## src/rtl/multicycle_controller.sv

```systemverilog
// Main control FSM for the multicycle RV32I core: sequences the shared ALU,
// the unified memory port and the datapath registers one state per cycle.
module multicycle_controller (
  input  logic       clk,
  input  logic       rst,
  input  logic [6:0] opcode,
  input  logic [2:0] func3,
  input  logic       func7_5,
  input  logic       zero,
  input  logic       neg,
  input  logic       mem_ready,
  output logic       pc_write,
  output logic       adr_src,
  output logic       mem_read,
  output logic       mem_write,
  output logic       ir_write,
  output logic       reg_write,
  output logic [2:0] imm_src,
  output logic [1:0] alu_src_a,
  output logic [1:0] alu_src_b,
  output logic [2:0] alu_control,
  output logic [1:0] result_src,
  output logic       instr_done,
  output logic       illegal
);

  localparam logic [6:0] OP_R    = 7'b0110011;
  localparam logic [6:0] OP_I    = 7'b0010011;
  localparam logic [6:0] OP_LW   = 7'b0000011;
  localparam logic [6:0] OP_SW   = 7'b0100011;
  localparam logic [6:0] OP_B    = 7'b1100011;
  localparam logic [6:0] OP_JAL  = 7'b1101111;
  localparam logic [6:0] OP_JALR = 7'b1100111;
  localparam logic [6:0] OP_LUI  = 7'b0110111;

  localparam logic [2:0] IMM_I = 3'b000;
  localparam logic [2:0] IMM_S = 3'b001;
  localparam logic [2:0] IMM_B = 3'b010;
  localparam logic [2:0] IMM_J = 3'b011;
  localparam logic [2:0] IMM_U = 3'b100;

  localparam logic [1:0] SRCA_PC    = 2'b00;
  localparam logic [1:0] SRCA_OLDPC = 2'b01;
  localparam logic [1:0] SRCA_A     = 2'b10;

  localparam logic [1:0] SRCB_B    = 2'b00;
  localparam logic [1:0] SRCB_IMM  = 2'b01;
  localparam logic [1:0] SRCB_FOUR = 2'b10;

  localparam logic [2:0] ALU_ADD = 3'b000;
  localparam logic [2:0] ALU_SUB = 3'b001;
  localparam logic [2:0] ALU_AND = 3'b010;
  localparam logic [2:0] ALU_OR  = 3'b011;
  localparam logic [2:0] ALU_SLT = 3'b100;
  localparam logic [2:0] ALU_XOR = 3'b101;

  localparam logic [1:0] RES_ALUOUT = 2'b00;
  localparam logic [1:0] RES_DATA   = 2'b01;
  localparam logic [1:0] RES_ALU    = 2'b10;
  localparam logic [1:0] RES_IMM    = 2'b11;

  typedef enum logic [3:0] {
    FETCH,
    DECODE,
    MEM_ADR,
    MEM_READ,
    MEM_WB,
    MEM_WRITE,
    EXEC_R,
    EXEC_I,
    ALU_WB,
    BRANCH,
    JAL,
    JALR,
    JALR_LINK,
    LUI
  } state_t;

  state_t state;
  state_t next_state;

  // Only R-type may turn func3=000 into a subtract; I-type has no subi.
  function automatic logic [2:0] alu_decode(input logic [2:0] f3, input logic is_sub);
    case (f3)
      3'b000:  alu_decode = is_sub ? ALU_SUB : ALU_ADD;
      3'b010:  alu_decode = ALU_SLT;
      3'b100:  alu_decode = ALU_XOR;
      3'b110:  alu_decode = ALU_OR;
      3'b111:  alu_decode = ALU_AND;
      default: alu_decode = ALU_ADD;
    endcase
  endfunction

  function automatic logic branch_taken(input logic [2:0] f3, input logic z, input logic n);
    case (f3)
      3'b000:  branch_taken = z;
      3'b001:  branch_taken = ~z;
      3'b100:  branch_taken = n;
      3'b101:  branch_taken = ~n;
      default: branch_taken = 1'b0;
    endcase
  endfunction

  always_ff @(posedge clk or negedge rst) begin
    if (!rst) state <= FETCH;
    else      state <= next_state;
  end

  always_comb begin
    next_state  = state;
    pc_write    = 1'b0;
    adr_src     = 1'b0;
    mem_read    = 1'b0;
    mem_write   = 1'b0;
    ir_write    = 1'b0;
    reg_write   = 1'b0;
    imm_src     = IMM_I;
    alu_src_a   = SRCA_PC;
    alu_src_b   = SRCB_B;
    alu_control = ALU_ADD;
    result_src  = RES_ALUOUT;
    instr_done  = 1'b0;
    illegal     = 1'b0;

    case (state)
      FETCH: begin
        mem_read = 1'b1;
        if (mem_ready) begin
          ir_write   = 1'b1;
          pc_write   = 1'b1;
          alu_src_a  = SRCA_PC;
          alu_src_b  = SRCB_FOUR;
          result_src = RES_ALU;
          next_state = DECODE;
        end
      end

      // Branch target is precomputed here so BRANCH only has to compare.
      DECODE: begin
        alu_src_a = SRCA_OLDPC;
        alu_src_b = SRCB_IMM;
        case (opcode)
          OP_SW:   imm_src = IMM_S;
          OP_B:    imm_src = IMM_B;
          OP_JAL:  imm_src = IMM_J;
          OP_LUI:  imm_src = IMM_U;
          default: imm_src = IMM_I;
        endcase
        case (opcode)
          OP_LW, OP_SW: next_state = MEM_ADR;
          OP_R:         next_state = EXEC_R;
          OP_I:         next_state = EXEC_I;
          OP_B:         next_state = BRANCH;
          OP_JAL:       next_state = JAL;
          OP_JALR:      next_state = JALR;
          OP_LUI:       next_state = LUI;
          default: begin
            illegal    = 1'b1;
            instr_done = 1'b1;
            next_state = FETCH;
          end
        endcase
      end

      MEM_ADR: begin
        alu_src_a  = SRCA_A;
        alu_src_b  = SRCB_IMM;
        imm_src    = (opcode == OP_SW) ? IMM_S : IMM_I;
        next_state = (opcode == OP_SW) ? MEM_WRITE : MEM_READ;
      end

      MEM_READ: begin
        adr_src  = 1'b1;
        mem_read = 1'b1;
        if (mem_ready) next_state = MEM_WB;
      end

      MEM_WB: begin
        reg_write  = 1'b1;
        result_src = RES_DATA;
        instr_done = 1'b1;
        next_state = FETCH;
      end

      MEM_WRITE: begin
        adr_src   = 1'b1;
        mem_write = 1'b1;
        if (mem_ready) begin
          instr_done = 1'b1;
          next_state = FETCH;
        end
      end

      EXEC_R: begin
        alu_src_a   = SRCA_A;
        alu_src_b   = SRCB_B;
        alu_control = alu_decode(func3, func7_5);
        next_state  = ALU_WB;
      end

      EXEC_I: begin
        alu_src_a   = SRCA_A;
        alu_src_b   = SRCB_IMM;
        alu_control = alu_decode(func3, 1'b0);
        next_state  = ALU_WB;
      end

      ALU_WB: begin
        reg_write  = 1'b1;
        result_src = RES_ALUOUT;
        instr_done = 1'b1;
        next_state = FETCH;
      end

      BRANCH: begin
        alu_src_a   = SRCA_A;
        alu_src_b   = SRCB_B;
        alu_control = ALU_SUB;
        result_src  = RES_ALUOUT;
        pc_write    = branch_taken(func3, zero, neg);
        instr_done  = 1'b1;
        next_state  = FETCH;
      end

      // The jump and the link share a cycle: PC takes the old ALUOut while
      // the ALU overwrites ALUOut with the return address.
      JAL, JALR_LINK: begin
        pc_write   = 1'b1;
        result_src = RES_ALUOUT;
        alu_src_a  = SRCA_OLDPC;
        alu_src_b  = SRCB_FOUR;
        next_state = ALU_WB;
      end

      JALR: begin
        alu_src_a  = SRCA_A;
        alu_src_b  = SRCB_IMM;
        imm_src    = IMM_I;
        next_state = JALR_LINK;
      end

      LUI: begin
        reg_write  = 1'b1;
        imm_src    = IMM_U;
        result_src = RES_IMM;
        instr_done = 1'b1;
        next_state = FETCH;
      end

      default: next_state = FETCH;
    endcase

    // The state register clears asynchronously, but FETCH alone would still
    // request memory, so every output is forced low while reset is held.
    if (!rst) begin
      pc_write    = 1'b0;
      adr_src     = 1'b0;
      mem_read    = 1'b0;
      mem_write   = 1'b0;
      ir_write    = 1'b0;
      reg_write   = 1'b0;
      imm_src     = IMM_I;
      alu_src_a   = SRCA_PC;
      alu_src_b   = SRCB_B;
      alu_control = ALU_ADD;
      result_src  = RES_ALUOUT;
      instr_done  = 1'b0;
      illegal     = 1'b0;
    end
  end

endmodule

```

## config.mk

```make
export PLATFORM = asap7
export DESIGN_NAME = multicycle_controller
export DESIGN_NICKNAME = d
export VERILOG_FILES = /design/src/rtl/multicycle_controller.sv
export SDC_FILE = /design/constraint.sdc
export NUM_CORES = 1
export LEC_CHECK = 0
export ABC_CLOCK_PERIOD_IN_PS = 420
export BUFFER_PORTS_ARGS = -buffer_cell BUFx2_ASAP7_75t_R
export CAP_MARGIN = 5
export CORE_MARGIN = 2
export CORE_UTILIZATION = 45
export CORNER = BC
export CTS_BUF_LIST = BUFx8_ASAP7_75t_R
export DETAILED_ROUTE_END_ITERATION = 8
export GPL_TIMING_DRIVEN = 0
export PLACE_DENSITY_LB_ADDON = 0.05
export SETUP_SLACK_MARGIN = 15.0
export SYNTH_ARGS = -nofsm -noshare
export SYNTH_HDL_FRONTEND = slang
export SYNTH_SLANG_ARGS = --single-unit
```

## constraint.sdc

```tcl
# times in ps, capacitances in fF
create_clock -name clk -period 420 [get_ports clk]
set_input_delay 84 -clock clk [delete_from_list [all_inputs] [get_ports clk]]
set_output_delay 84 -clock clk [all_outputs]
set_load 1 [all_outputs]
```

---- After elaboration in Yosys (flattened, before gate mapping) ----
Cells that the tools add are included.
word-level totals
  flip-flop bits (word level) ............. 4
  input port bits ......................... 16
  output and inout bits ................... 20
  word-level logic and storage cells ...... 88
operators by class
  equal/unequal tests ..................... 30
  multiplexer cells ....................... 41
  bitwise logic cells ..................... 2
  reductions and logical operators ........ 14
operators by type and width
  cell                                                 number
  case mux 4 bit (7 select lines)                      2
  equality test 4 bit, second input constant           6
  case mux 3 bit (4 select lines)                      2
  equality test 7 x 6 -> 1 bit, second input constant  3
  equality test 7 bit, second input constant           3
  two-way mux 1 bit                                    18
  case mux 3 bit (3 select lines)                      2
  equality test 4 x 3 -> 1 bit, second input constant  4
  case mux 3 bit (5 select lines)                      1
  equality test 3 bit, second input constant           4
  two-way mux 4 bit                                    3
  case mux 2 bit (3 select lines)                      2
  OR reduction 4 bit                                   3
  two-way mux 3 bit                                    3
  equality test 4 x 2 -> 1 bit, second input constant  2
  two-way mux 2 bit                                    4
  OR reduction 2 bit                                   4
  OR reduction 8 bit                                   1
  equality test 7 x 2 -> 1 bit, second input constant  1
  equality test 7 x 5 -> 1 bit, second input constant  1
  inequality test 2 bit, second input constant         3
  case mux 1 bit (3 select lines)                      2
  OR reduction 3 bit                                   2
  OR reduction 5 bit                                   1
  other kinds (9)                                      10

---- Logic depth before layout (Yosys ltp) ----
Gate-level depths: netlist of run 1.
  depth in word-level cells ............... 5
  mapped depth ............................ 7
  depth with buffers taken out ............ 5

---- Worst setup path after synthesis of run 1 ----
No wires, ideal clock.
  kind .................................... input-to-output
  from .................................... in opcode[1]
  to ...................................... out instr_done
  data arrival time ....................... 208.4 ps
  required time ........................... 336.0 ps
  path slack .............................. 127.6 ps
  stages .................................. 6
  path buffers ............................ 1
  cell sequence ........................... NAND2x2 OR5x1 AND4x1 OA211x2 BUFx6f AO21x2
on the way
  word-level cells in the longest chain between the ends .. 5
  elaborated cells between the ends (all ways) .. 12
  classes of those cells .................. eq/ne (8); mux (3); reduce/logical (1)
RTL lines
  what                                                        line  RTL
  from (decl)                                                 6     input logic [6:0] opcode,
  equality test 7 x 6 -> 1 bit, or another cell as far along  149   case (opcode)
  OR reduction 8 bit (no source line) (*)                     --
  two-way mux 1 bit (*)                                       149
  case mux 1 bit (3 select lines) (*)                         125   case (state)
  two-way mux 1 bit (*)                                       255   if (!rst) begin
  to (decl)                                                   23    output logic instr_done,
Mark *: on every way between the ends. The rest lies on a longest branch, timed or not.

---- Worst setup path in the final report of run 1 ----
  from .................................... in opcode[0]
  to ...................................... out instr_done
Same word-level chain as after synthesis.

==> results of run 1 <==
[how the worst max path moves through the flow]
| stage | start | cells past startpoint | end | slack [ps] |
|---|---|---|---|---|
| 2_1_floorplan | opcode[1] | 6 | instr_done | 128 |
| 3_3_place_gp | opcode[0] | 8 | instr_done | 95 |
| 3_5_place_dp | opcode[0] | 8 | instr_done | 95 |
| 4_1_cts | opcode[0] | 8 | instr_done | 94 |
| 5_1_grt | opcode[0] | 8 | instr_done | 90 |
| 6_report | opcode[0] | 8 | instr_done | 94 |
[cells in the final DEF (no fill, tap or decap), drive strengths merged]
cell       instances
OA21               9
INV               16
XOR2               2
AND3              10
AND2               7
OR3               12
NOR2               6
AO33               1
AND4               6
NOR3               1
AND5               1
OA211              4
NAND2              5
TIEHI              4
BUF               48
OR5                6
XNOR2              4
OR4                1
AOI22              2
AO21              11
AOI21              1
OAI22              1
OAI21              2
DFFASRHQN          4
OA22               1
OR2                3
[critical path, stage by stage]
cell and delay [ps]:
BUFx2 13, NAND2x2 11, OR5x1 44, AND4x1 18
OA211x2 28, BUFx6f 13, AO21x2 17, BUFx2 13
[per-stage QoR]
stage / hold slack, ps / instance area [um^2] / util / total power [W] / setup slack [ps]
detailed placement: 71.6 / 17.6 / 0.629 / 0.000207 / 94.7
finish: 49.5 / 18.1 / 0.648 / 0.000245 / 93.9
global placement: 71.9 / 17.6 / 0.629 / 0.000206 / 94.6
global route: 49.6 / 18.1 / 0.648 / 0.000255 / 90.3
floorplan: 66.8 / 14.0 / - / 0.000175 / 128
CTS: 49.8 / 18.1 / 0.648 / 0.000246 / 94.3
[where the power goes]
part           leakage, nW  total (W)  switching, W  internal, W
clock network        0.457  0.0000389    0.00000685    0.0000321
logic                 11.8   0.000185     0.0000867    0.0000979
registers            0.429  0.0000212    0.00000317    0.0000181
[cells by family after synthesis]
logic type,synth area share
simple gates,0.410
compound gates,0.248
flops,0.109
buf+inv,0.161
other cells,0.00315
xor+xnor,0.0693
[layer usage]
layer / vias up / routed length, um / part of all wire
M5: 0 / 24 / 0.071
M3: 67 / 164 / 0.48
M1: 533 / - / -
M4: 22 / 29 / 0.085
M2: 669 / 121 / 0.36
M6: 0 / 0 / 0
M7: - / 0 / 0
[cell type report]
| cell class | count | area [um^2] | area share |
|---|---|---|---|
| multi-input cells | 96 | 10.1 | 0.557 |
| repair buffers | 34 | 2.48 | 0.137 |
| flip-flops and latches | 4 | 1.52 | 0.0837 |
| plain buffers | 11 | 1.41 | 0.0780 |
| well taps | 38 | 1.11 | 0.0611 |
| inverters | 16 | 0.816 | 0.0451 |
| clock buffers | 3 | 0.525 | 0.0290 |
| tie cells | 4 | 0.175 | 0.00965 |
==> qor.csv, run 1 <==
stage;metric;value;unit
cells_and_area;regMostFlops;state;
drt;drt-total-wl;340;um
critical_path;rr_worst_depth;6;
sta;max-slew-margin-rel;0.851;
critical_path;worstSetupPathType;in2out;
critical_path;worst-path-max-fanout;8;
sta;tightest_slew;47.8;ps
cts;cts_resized;0;
critical_path;rr_endpoint;state[2]$_DFFE_PN0P_;
synthesis;synth_ff_type;DFFASRHQNx1;
sta;drv_slew;0;
synthesis;yosysSeqAreaShare;0.109;
floorplanning;initial_core_util;0.496;
drt;vias;1291;
synthesis;synthCells;128;
sta;finalSetupViolations;0;
floorplanning;ios;36;
floorplanning;fp.dieH;9.55;um
sta;min_period;326;ps
place;dp.cells;203;
cells_and_area;syn_to_final_growth;30.6;%
synthesis;ys_async_sr_fraction;1.00;
synthesis;syn_avg_cell_area;0.108;um^2
drt;final_antenna_net_count;0;
drt;wl_per_cell;1.65;um
critical_path;end_kind;output pin;
critical_path;rr_startpoint;state[1]$_DFFE_PN0P_;
synthesis;synthTopCellsByArea;DFFASRHQNx1 (11%), OA21x2 (6.6%), AND3x1 (6.3%);
sta;hold_viol;0;
global_routing;grt_pass1_wl;553;um
synthesis;synth_top_area_share;0.109;
synthesis;synth-seq-cells;4;
critical_path;start_kind;input port;
flow_run;maxCapViolCount;0;
cts;clock_latency;31;ps
power_and_ir_drop;power_density;13500;nW/um^2
floorplanning;row_count;19;
synthesis;synth_top_area_cell;DFFASRHQNx1;
global_routing;grt_usage;0.0453;
global_routing;grt.overflow.total;0;
cts;cts_root_buf;BUFx8;
cells_and_area;largest_reg_flops;4;
synthesis;yosysMostFrequentCell;INVx1;
critical_path;cp_data_required_time;336;ps
global_routing;grt_max_degree;11;
place;dp_hpwl;288;um
sta;timing.fmax;3.07;GHz
cells_and_area;antenna_cells;0;
power_and_ir_drop;power_leakage;12.7;nW
cts;clock_path_buffers;2;
power_and_ir_drop;ir_worst_vdd;0.00557;V
status;outcome;complete, no violations;
cts;clock_sinks;4;
floorplanning;dieArea;91.3;um^2
synthesis;ys_top_cells_by_count;INVx1 (14), AND3x1 (10), AO21x1 (10);
sta;skew;0.577;ps
cts;holdBufCountCts;0;
cells_and_area;fin_nets;186;
cts;cts_tree;done;
global_routing;busiest_layer;M2;
synthesis;syn-cell-area;13.9;um^2
cells_and_area;drive_gt1_frac;0.530;
cells_and_area;top_regs;state (4);
synthesis;ys.warnings.count;1;
critical_path;arrival;242;ps
global_routing;grt_pass1_vias;1218;
worst_hold_path;min_path_type;in2async;
place;gp_congestion;0.503;
global_routing;m4_usage;0.0122;
floorplanning;coreArea;28.0;um^2
cells_and_area;fill_cells;172;
cts;path_clk_slew;7;ps
sta;fin_crit_sh;0.776;
cts;cts_setup_buffers;0;
floorplanning;die_x;9.55;um
place;port_buffers;34;
sta;setup_tns;0;ps
drt;viasPerCell;6.27;
cts;cts_made_buffers;3;
drt;firstDrtPassIters;2;
synthesis;yosysUniqueCellTypes;37;
cells_and_area;instances_no_fill;206;
cts;h-tree-depth;1;
drt;drt_iter0_markers;49;
global_routing;use_m2;0.0932;
sta;rsz0062_at_grt;no;
drt;drc;0;
critical_path;ff2ff_setup_slack;224;ps
global_routing;grt_util_m3;0.0931;
Note: power is estimated with default switching activity, not from simulation.
==> run 2: changes to the inputs <==
--- a/config.mk
+++ b/config.mk
@@ -5,7 +5,7 @@
 export SDC_FILE = /design/constraint.sdc
 export NUM_CORES = 1
 export LEC_CHECK = 0
-export ABC_CLOCK_PERIOD_IN_PS = 420
+export ABC_CLOCK_PERIOD_IN_PS = 268
 export BUFFER_PORTS_ARGS = -buffer_cell BUFx2_ASAP7_75t_R
 export CAP_MARGIN = 5
 export CORE_MARGIN = 2
==> constraint.sdc (replaced) <==
# times in ps, capacitances in fF
create_clock -name clk -period 268 [get_ports clk]
set_input_delay 53.6 -clock clk [delete_from_list [all_inputs] [get_ports clk]]
set_output_delay 53.6 -clock clk [all_outputs]
set_load 1 [all_outputs]
==> run 2 against run 1 <==
  * Sequential cell count stayed put
  * First-iteration DRC count down 18%
  * Combinational power is 77% higher
  * Setup slack lost 78 ps
  * Via count is 6.3% higher
  * Design area increased by 8.1%
  * Die area unchanged
  * Utilization is 5.3 points higher
  * Sequential power rose by 51%
  * Sequential share of layout area shrank 0.63 points
  * Largest cell class unchanged
==> qor.csv, run 2 (synthesis gave the netlist of run 1 again) <==
stage;metric;value;unit
status;outcome;complete, no violations;
cts;cts_made_buffers;3;
drt;wl_m2;130;um
sta;setup_tns;0;ps
drt;viasPerCell;6.26;
power_and_ir_drop;power;0.000420;W
critical_path;rr_startpoint;state[0]$_DFFE_PN0P_;
cells_and_area;fill_cells;174;
cells_and_area;utilization;0.700;
drt;drc;0;
floorplanning;initial_core_util;0.496;
critical_path;worstSetupPathType;reg2out;
cts;cts_tree;done;
critical_path;arrival;198;ps
place;gp_congestion;0.503;
cells_and_area;fin_nets;199;
critical_path;path_cells;BUFx12 -> AND4x2 -> AND4x1 -> OA211x2 -> BUFx6f -> AO21x2 -> BUFx3;
place;dp_hpwl;288;um
critical_path;ff2ff_setup_slack;71;ps
critical_path;slowest_stage;DFFASRHQNx1;
sta;max-slew-margin-rel;0.846;
cts;clock_path_buffers;2;
floorplanning;die_x;9.55;um
floorplanning;dieArea;91.3;um^2
cells_and_area;antenna_cells;0;
critical_path;slowest_delay;41;ps
global_routing;grt_pass1_vias;1314;
sta;hold_viol;0;
critical_path;worst-path-max-fanout;10;
critical_path;crit_buf_inv;3;
critical_path;endpoint;instr_done;
power_and_ir_drop;power_leakage;14.7;nW
cells_and_area;final_cell_mix;BUFx2 (31), BUFx3 (16), INVx1 (12);
drt;dr_wl_m3;178;um
drt;wl_per_cell;1.67;um
critical_path;crit_cells;7;
sta;skew;0.459;ps
sta;whs;19.2;ps
drt;vias;1372;
floorplanning;coreArea;28.0;um^2
critical_path;rr_worst_depth;8;
critical_path;cp_data_required_time;214;ps
power_and_ir_drop;ir_worst_vdd;0.0100;V
cts;path_clk_slew;7;ps
cells_and_area;syn_to_final_growth;41.2;%
floorplanning;ios;36;
cells_and_area;layout_commonest_cell;BUFx2;
global_routing;grt_usage;0.0492;
sta;fin_crit_sh;0.940;
sta;drv_slew;0;
floorplanning;fp.dieH;9.55;um
sta;finalSetupViolations;0;
cts;clock_sinks;4;
cells_and_area;drive_gt1_frac;0.580;
critical_path;start_kind;flop;
critical_path;rr_endpoint;state[0]$_DFFE_PN0P_;
cells_and_area;largest_reg_flops;4;
critical_path;end_kind;output pin;
cells_and_area;top_regs;state (4);
cts;cts_root_buf;BUFx8;
drt;drt-total-wl;365;um
floorplanning;row_count;19;
critical_path;crit_family;simple AND/OR/NAND/NOR gates;
cells_and_area;regMostFlops;state;
global_routing;grt_max_degree;11;
sta;timing.fmax;3.97;GHz
drt;final_antenna_net_count;0;
global_routing;grt.overflow.total;0;
place;port_buffers;34;
cts;h-tree-depth;1;
cts;clock_latency;31;ps
critical_path;startpoint;state[2]$_DFFE_PN0P_;
power_and_ir_drop;power_density;21400;nW/um^2
drt;drt_iter0_markers;40;
worst_hold_path;min_path_type;in2async;
sta;tightest_slew;49.2;ps
flow_run;maxCapViolCount;0;
sta;rsz0062_at_grt;yes;
global_routing;grt_pass1_wl;595;um
drt;firstDrtPassIters;2;
sta;min_period;252;ps
drt;wl_m4;29;um
==> run 2: routing by layer <==
metal  GRT usage  vias to the layer above  share of wire
M1             -                      559              -
M2        0.0991                      722           0.36
M3         0.104                       69           0.49
M4        0.0113                       22          0.079
M5        0.0225                        0          0.071
M6             0                        0              0
M7             0                        -              0
==> run 2: repair_timing <==
item / CTS / global route
pin swaps: 9 / 3
hold buffers: 0 / 0
gates resized for setup: 15 / 5
endpoints found under the setup margin: 8 / 6
setup buffers: 12 / 1
==> run 2: power breakdown <==
part	switching, W	total (W)	internal, W
Combinational	0.000145	0.000327	0.000183
Sequential	0.00000375	0.0000320	0.0000283
Clock	0.0000105	0.0000608	0.0000503
Total	0.000159	0.000420	0.000261
==> run 2: area by class of cell <==
class                   instances  area (um^2)  area share
multi-input cells              96         10.1       0.516
repair buffers                 47         3.79       0.193
plain buffers                  11         1.53      0.0781
flip-flops and latches          4         1.52      0.0774
well taps                      38         1.11      0.0565
inverters                      16        0.846      0.0432
clock buffers                   3        0.525      0.0268
tie cells                       4        0.175     0.00893
==> run 2: worst min-delay path by stage <==
| stage | to | cells past startpoint | startpoint | slack (ps) |
|---|---|---|---|---|
| after global placement | state[3]$_DFFE_PN0P_ | 1 | rst | 54 |
| final | state[0]$_DFFE_PN0P_ | 1 | rst | 19 |
| after global routing | state[0]$_DFFE_PN0P_ | 1 | rst | 19 |
| after detailed placement | state[0]$_DFFE_PN0P_ | 1 | rst | 55 |
| after CTS | state[0]$_DFFE_PN0P_ | 1 | rst | 19 |
| after floorplan | state[0]$_DFFE_PN0P_ | 0 | rst | 37 |
==> run 2: stage by stage <==
stage          cells  instance area (um^2)  worst slack, ps
2_1_floorplan    131                  14.0             36.4
3_3_place_gp     203                  17.6             3.38
3_5_place_dp     203                  17.6             3.49
4_1_cts          218                  19.5             15.4
5_1_grt          219                  19.6             11.2
6_report         219                  19.6             16.0
==> run 3: changes to the inputs <==
--- a/config.mk
+++ b/config.mk
@@ -15,7 +15,7 @@
 export DETAILED_ROUTE_END_ITERATION = 8
 export GPL_TIMING_DRIVEN = 0
 export PLACE_DENSITY_LB_ADDON = 0.05
-export SETUP_SLACK_MARGIN = 15.0
+export SETUP_SLACK_MARGIN = 30.0
 export SYNTH_ARGS = -nofsm -noshare
 export SYNTH_HDL_FRONTEND = slang
 export SYNTH_SLANG_ARGS = --single-unit
==> constraint.sdc (replaced) <==
# times in ps, capacitances in fF
create_clock -name clk -period 268 [get_ports clk]
set_input_delay 26.8 -clock clk [delete_from_list [all_inputs] [get_ports clk]]
set_output_delay 26.8 -clock clk [all_outputs]
set_load 1 [all_outputs]
==> run 3 against run 2 <==
  * Highest routed layer unchanged
  * Die area stayed put
  * Cell count decreased by 2.3%
  * Setup slack better by 18 ps
  * Register-to-register slack improved by 15 ps
  * Utilization shrank 2.4 points
  * Hold slack got worse by 15 ps
  * Routed wire length down 3.8%
  * Via count fell by 2.3%
  * Sequential cell count is the same
==> qor.csv, run 3 (synthesis gave the netlist of run 1 again) <==
stage;metric;value;unit
status;outcome;complete, no violations;
cts;cts_root_buf;BUFx8;
critical_path;start_kind;flop;
critical_path;cp_data_required_time;241;ps
power_and_ir_drop;power_density;21800;nW/um^2
drt;viasPerCell;6.26;
sta;skew;0.379;ps
cts;clock_latency;31;ps
drt;wl_m4;30;um
critical_path;end_kind;output pin;
critical_path;worst-path-max-fanout;7;
cells_and_area;largest_reg_flops;4;
cells_and_area;final_cell_mix;BUFx2 (39), INVx1 (14), AO21x1 (10), AND3x1 (10), OA21x2 (9);
sta;min_period;234;ps
place;dp_hpwl;288;um
drt;wl_m2;124;um
global_routing;grt_pass1_vias;1224;
sta;finalSetupViolations;0;
critical_path;worstSetupPathType;reg2out;
flow_run;maxCapViolCount;0;
sta;hold_viol;0;
floorplanning;row_count;19;
drt;dr_wl_m3;173;um
drt;final_antenna_net_count;0;
cts;cts_tree;done;
cts;h-tree-depth;1;
critical_path;arrival;207;ps
sta;max-slew-margin-rel;0.849;
global_routing;grt.overflow.total;0;
cts;cts_made_buffers;3;
power_and_ir_drop;power_leakage;13.6;nW
sta;fin_crit_sh;0.873;
floorplanning;coreArea;28.0;um^2
worst_hold_path;min_path_type;in2async;
cells_and_area;top_regs;state (4);
cells_and_area;fin_nets;194;
place;gp_congestion;0.503;
cells_and_area;syn_to_final_growth;36.2;%
sta;whs;4.24;ps
sta;drv_slew;0;
drt;dr.max_layer_used;M5;
drt;drc;0;
sta;setup_tns;0;ps
floorplanning;die_x;9.55;um
drt;drt_iter0_markers;44;
floorplanning;ios;36;
cells_and_area;regMostFlops;state;
drt;drt-total-wl;351;um
floorplanning;fp.dieH;9.55;um
drt;firstDrtPassIters;2;
sta;timing.fmax;4.27;GHz
cells_and_area;layout_commonest_cell;BUFx2;
cells_and_area;antenna_cells;0;
critical_path;ff2ff_setup_slack;85;ps
sta;tightest_slew;48.4;ps
cells_and_area;drive_gt1_frac;0.551;
global_routing;grt_max_degree;11;
sta;rsz0062_at_grt;no;
power_and_ir_drop;ir_worst_vdd;0.00958;V
cts;clock_path_buffers;2;
cts;clock_sinks;4;
drt;vias;1340;
drt;wl_per_cell;1.64;um
global_routing;grt_pass1_wl;552;um
place;port_buffers;34;
cts;path_clk_slew;6;ps
floorplanning;initial_core_util;0.496;
floorplanning;dieArea;91.3;um^2
global_routing;grt_usage;0.0452;
-- run 3: changes by cell type in the layout (fill, tap and decap cells not counted) --
cell / delta
BUFx3: -9
BUFx2: +8
BUFx4f: -3
BUFx12: -2
BUFx12f: +2
INVx1: +2
INVx2: -2
BUFx6f: -1
OR3x1: +1
OR3x2: -1
-- run 3: power by group --
part / switching, W / leakage, nW / internal (W)
clock: 0.0000104 / 0.457 / 0.0000503
combinational: 0.000142 / 12.7 / 0.000175
sequential: 0.00000531 / 0.429 / 0.0000283
total: 0.000158 / 13.6 / 0.000254
-- run 3: routing by layer --
metal | global-route usage | up-vias
M5 | 0.0188 | 0
M7 | 0 | -
M2 | 0.0912 | 702
M3 | 0.0945 | 67
M1 | - | 549
M6 | 0 | 0
M4 | 0.0140 | 22
-- run 3: layout make-up --
cell class	instances	area [um^2]
buffer	11	1.52
clock buffer	3	0.525
fill	166	9.07
inverter	16	0.816
multi-input combinational	96	10.1
sequential	4	1.52
tap	38	1.11
tie	4	0.175
timing repair buffer	42	3.16
-- run 3: what timing repair did --
action                     CTS  global route
hold endpoints to repair     4             0
hold buffers                 1             0
pin swaps                    0             1
resized for setup            3             1
setup buffers                0             7
setup endpoints to repair    2             2
-- run 3: through the flow --
| stage | total power [W] | instances | setup WS (ps) | cell area (um^2) | util |
|---|---|---|---|---|---|
| 2_1_floorplan | 0.000275 | 131 | 81.8 | 14.0 | - |
| 6_report | 0.000412 | 214 | 33.9 | 18.9 | 0.676 |
| 4_1_cts | 0.000389 | 207 | 30.3 | 18.3 | 0.653 |
| 5_1_grt | 0.000428 | 214 | 29.3 | 18.9 | 0.676 |
| 3_5_place_dp | 0.000324 | 203 | 57.1 | 17.6 | 0.629 |
| 3_3_place_gp | 0.000323 | 203 | 57.0 | 17.6 | 0.629 |
-- run 3: worst paths after layout --
kind / end / start / cells past startpoint
max in group asynchronous: state[3]$_DFFE_PN0P_ / rst / 2
min in group clk: state[1]$_DFFE_PN0P_ / mem_ready / 3
max: instr_done / state[0]$_DFFE_PN0P_ / 8
min reg2reg: state[1]$_DFFE_PN0P_ / state[1]$_DFFE_PN0P_ / 2
max reg2reg: state[0]$_DFFE_PN0P_ / state[0]$_DFFE_PN0P_ / 7
min: state[0]$_DFFE_PN0P_ / rst / 2
-- run 3: critical path: stages, from the launching register on --
cell and delay [ps]:
DFFASRHQNx1 41, BUFx6f 19, INVx8 7, AND4x2 28
AND4x1 22, OA211x2 21, BUFx6f 12, AO21x2 10
BUFx2 13
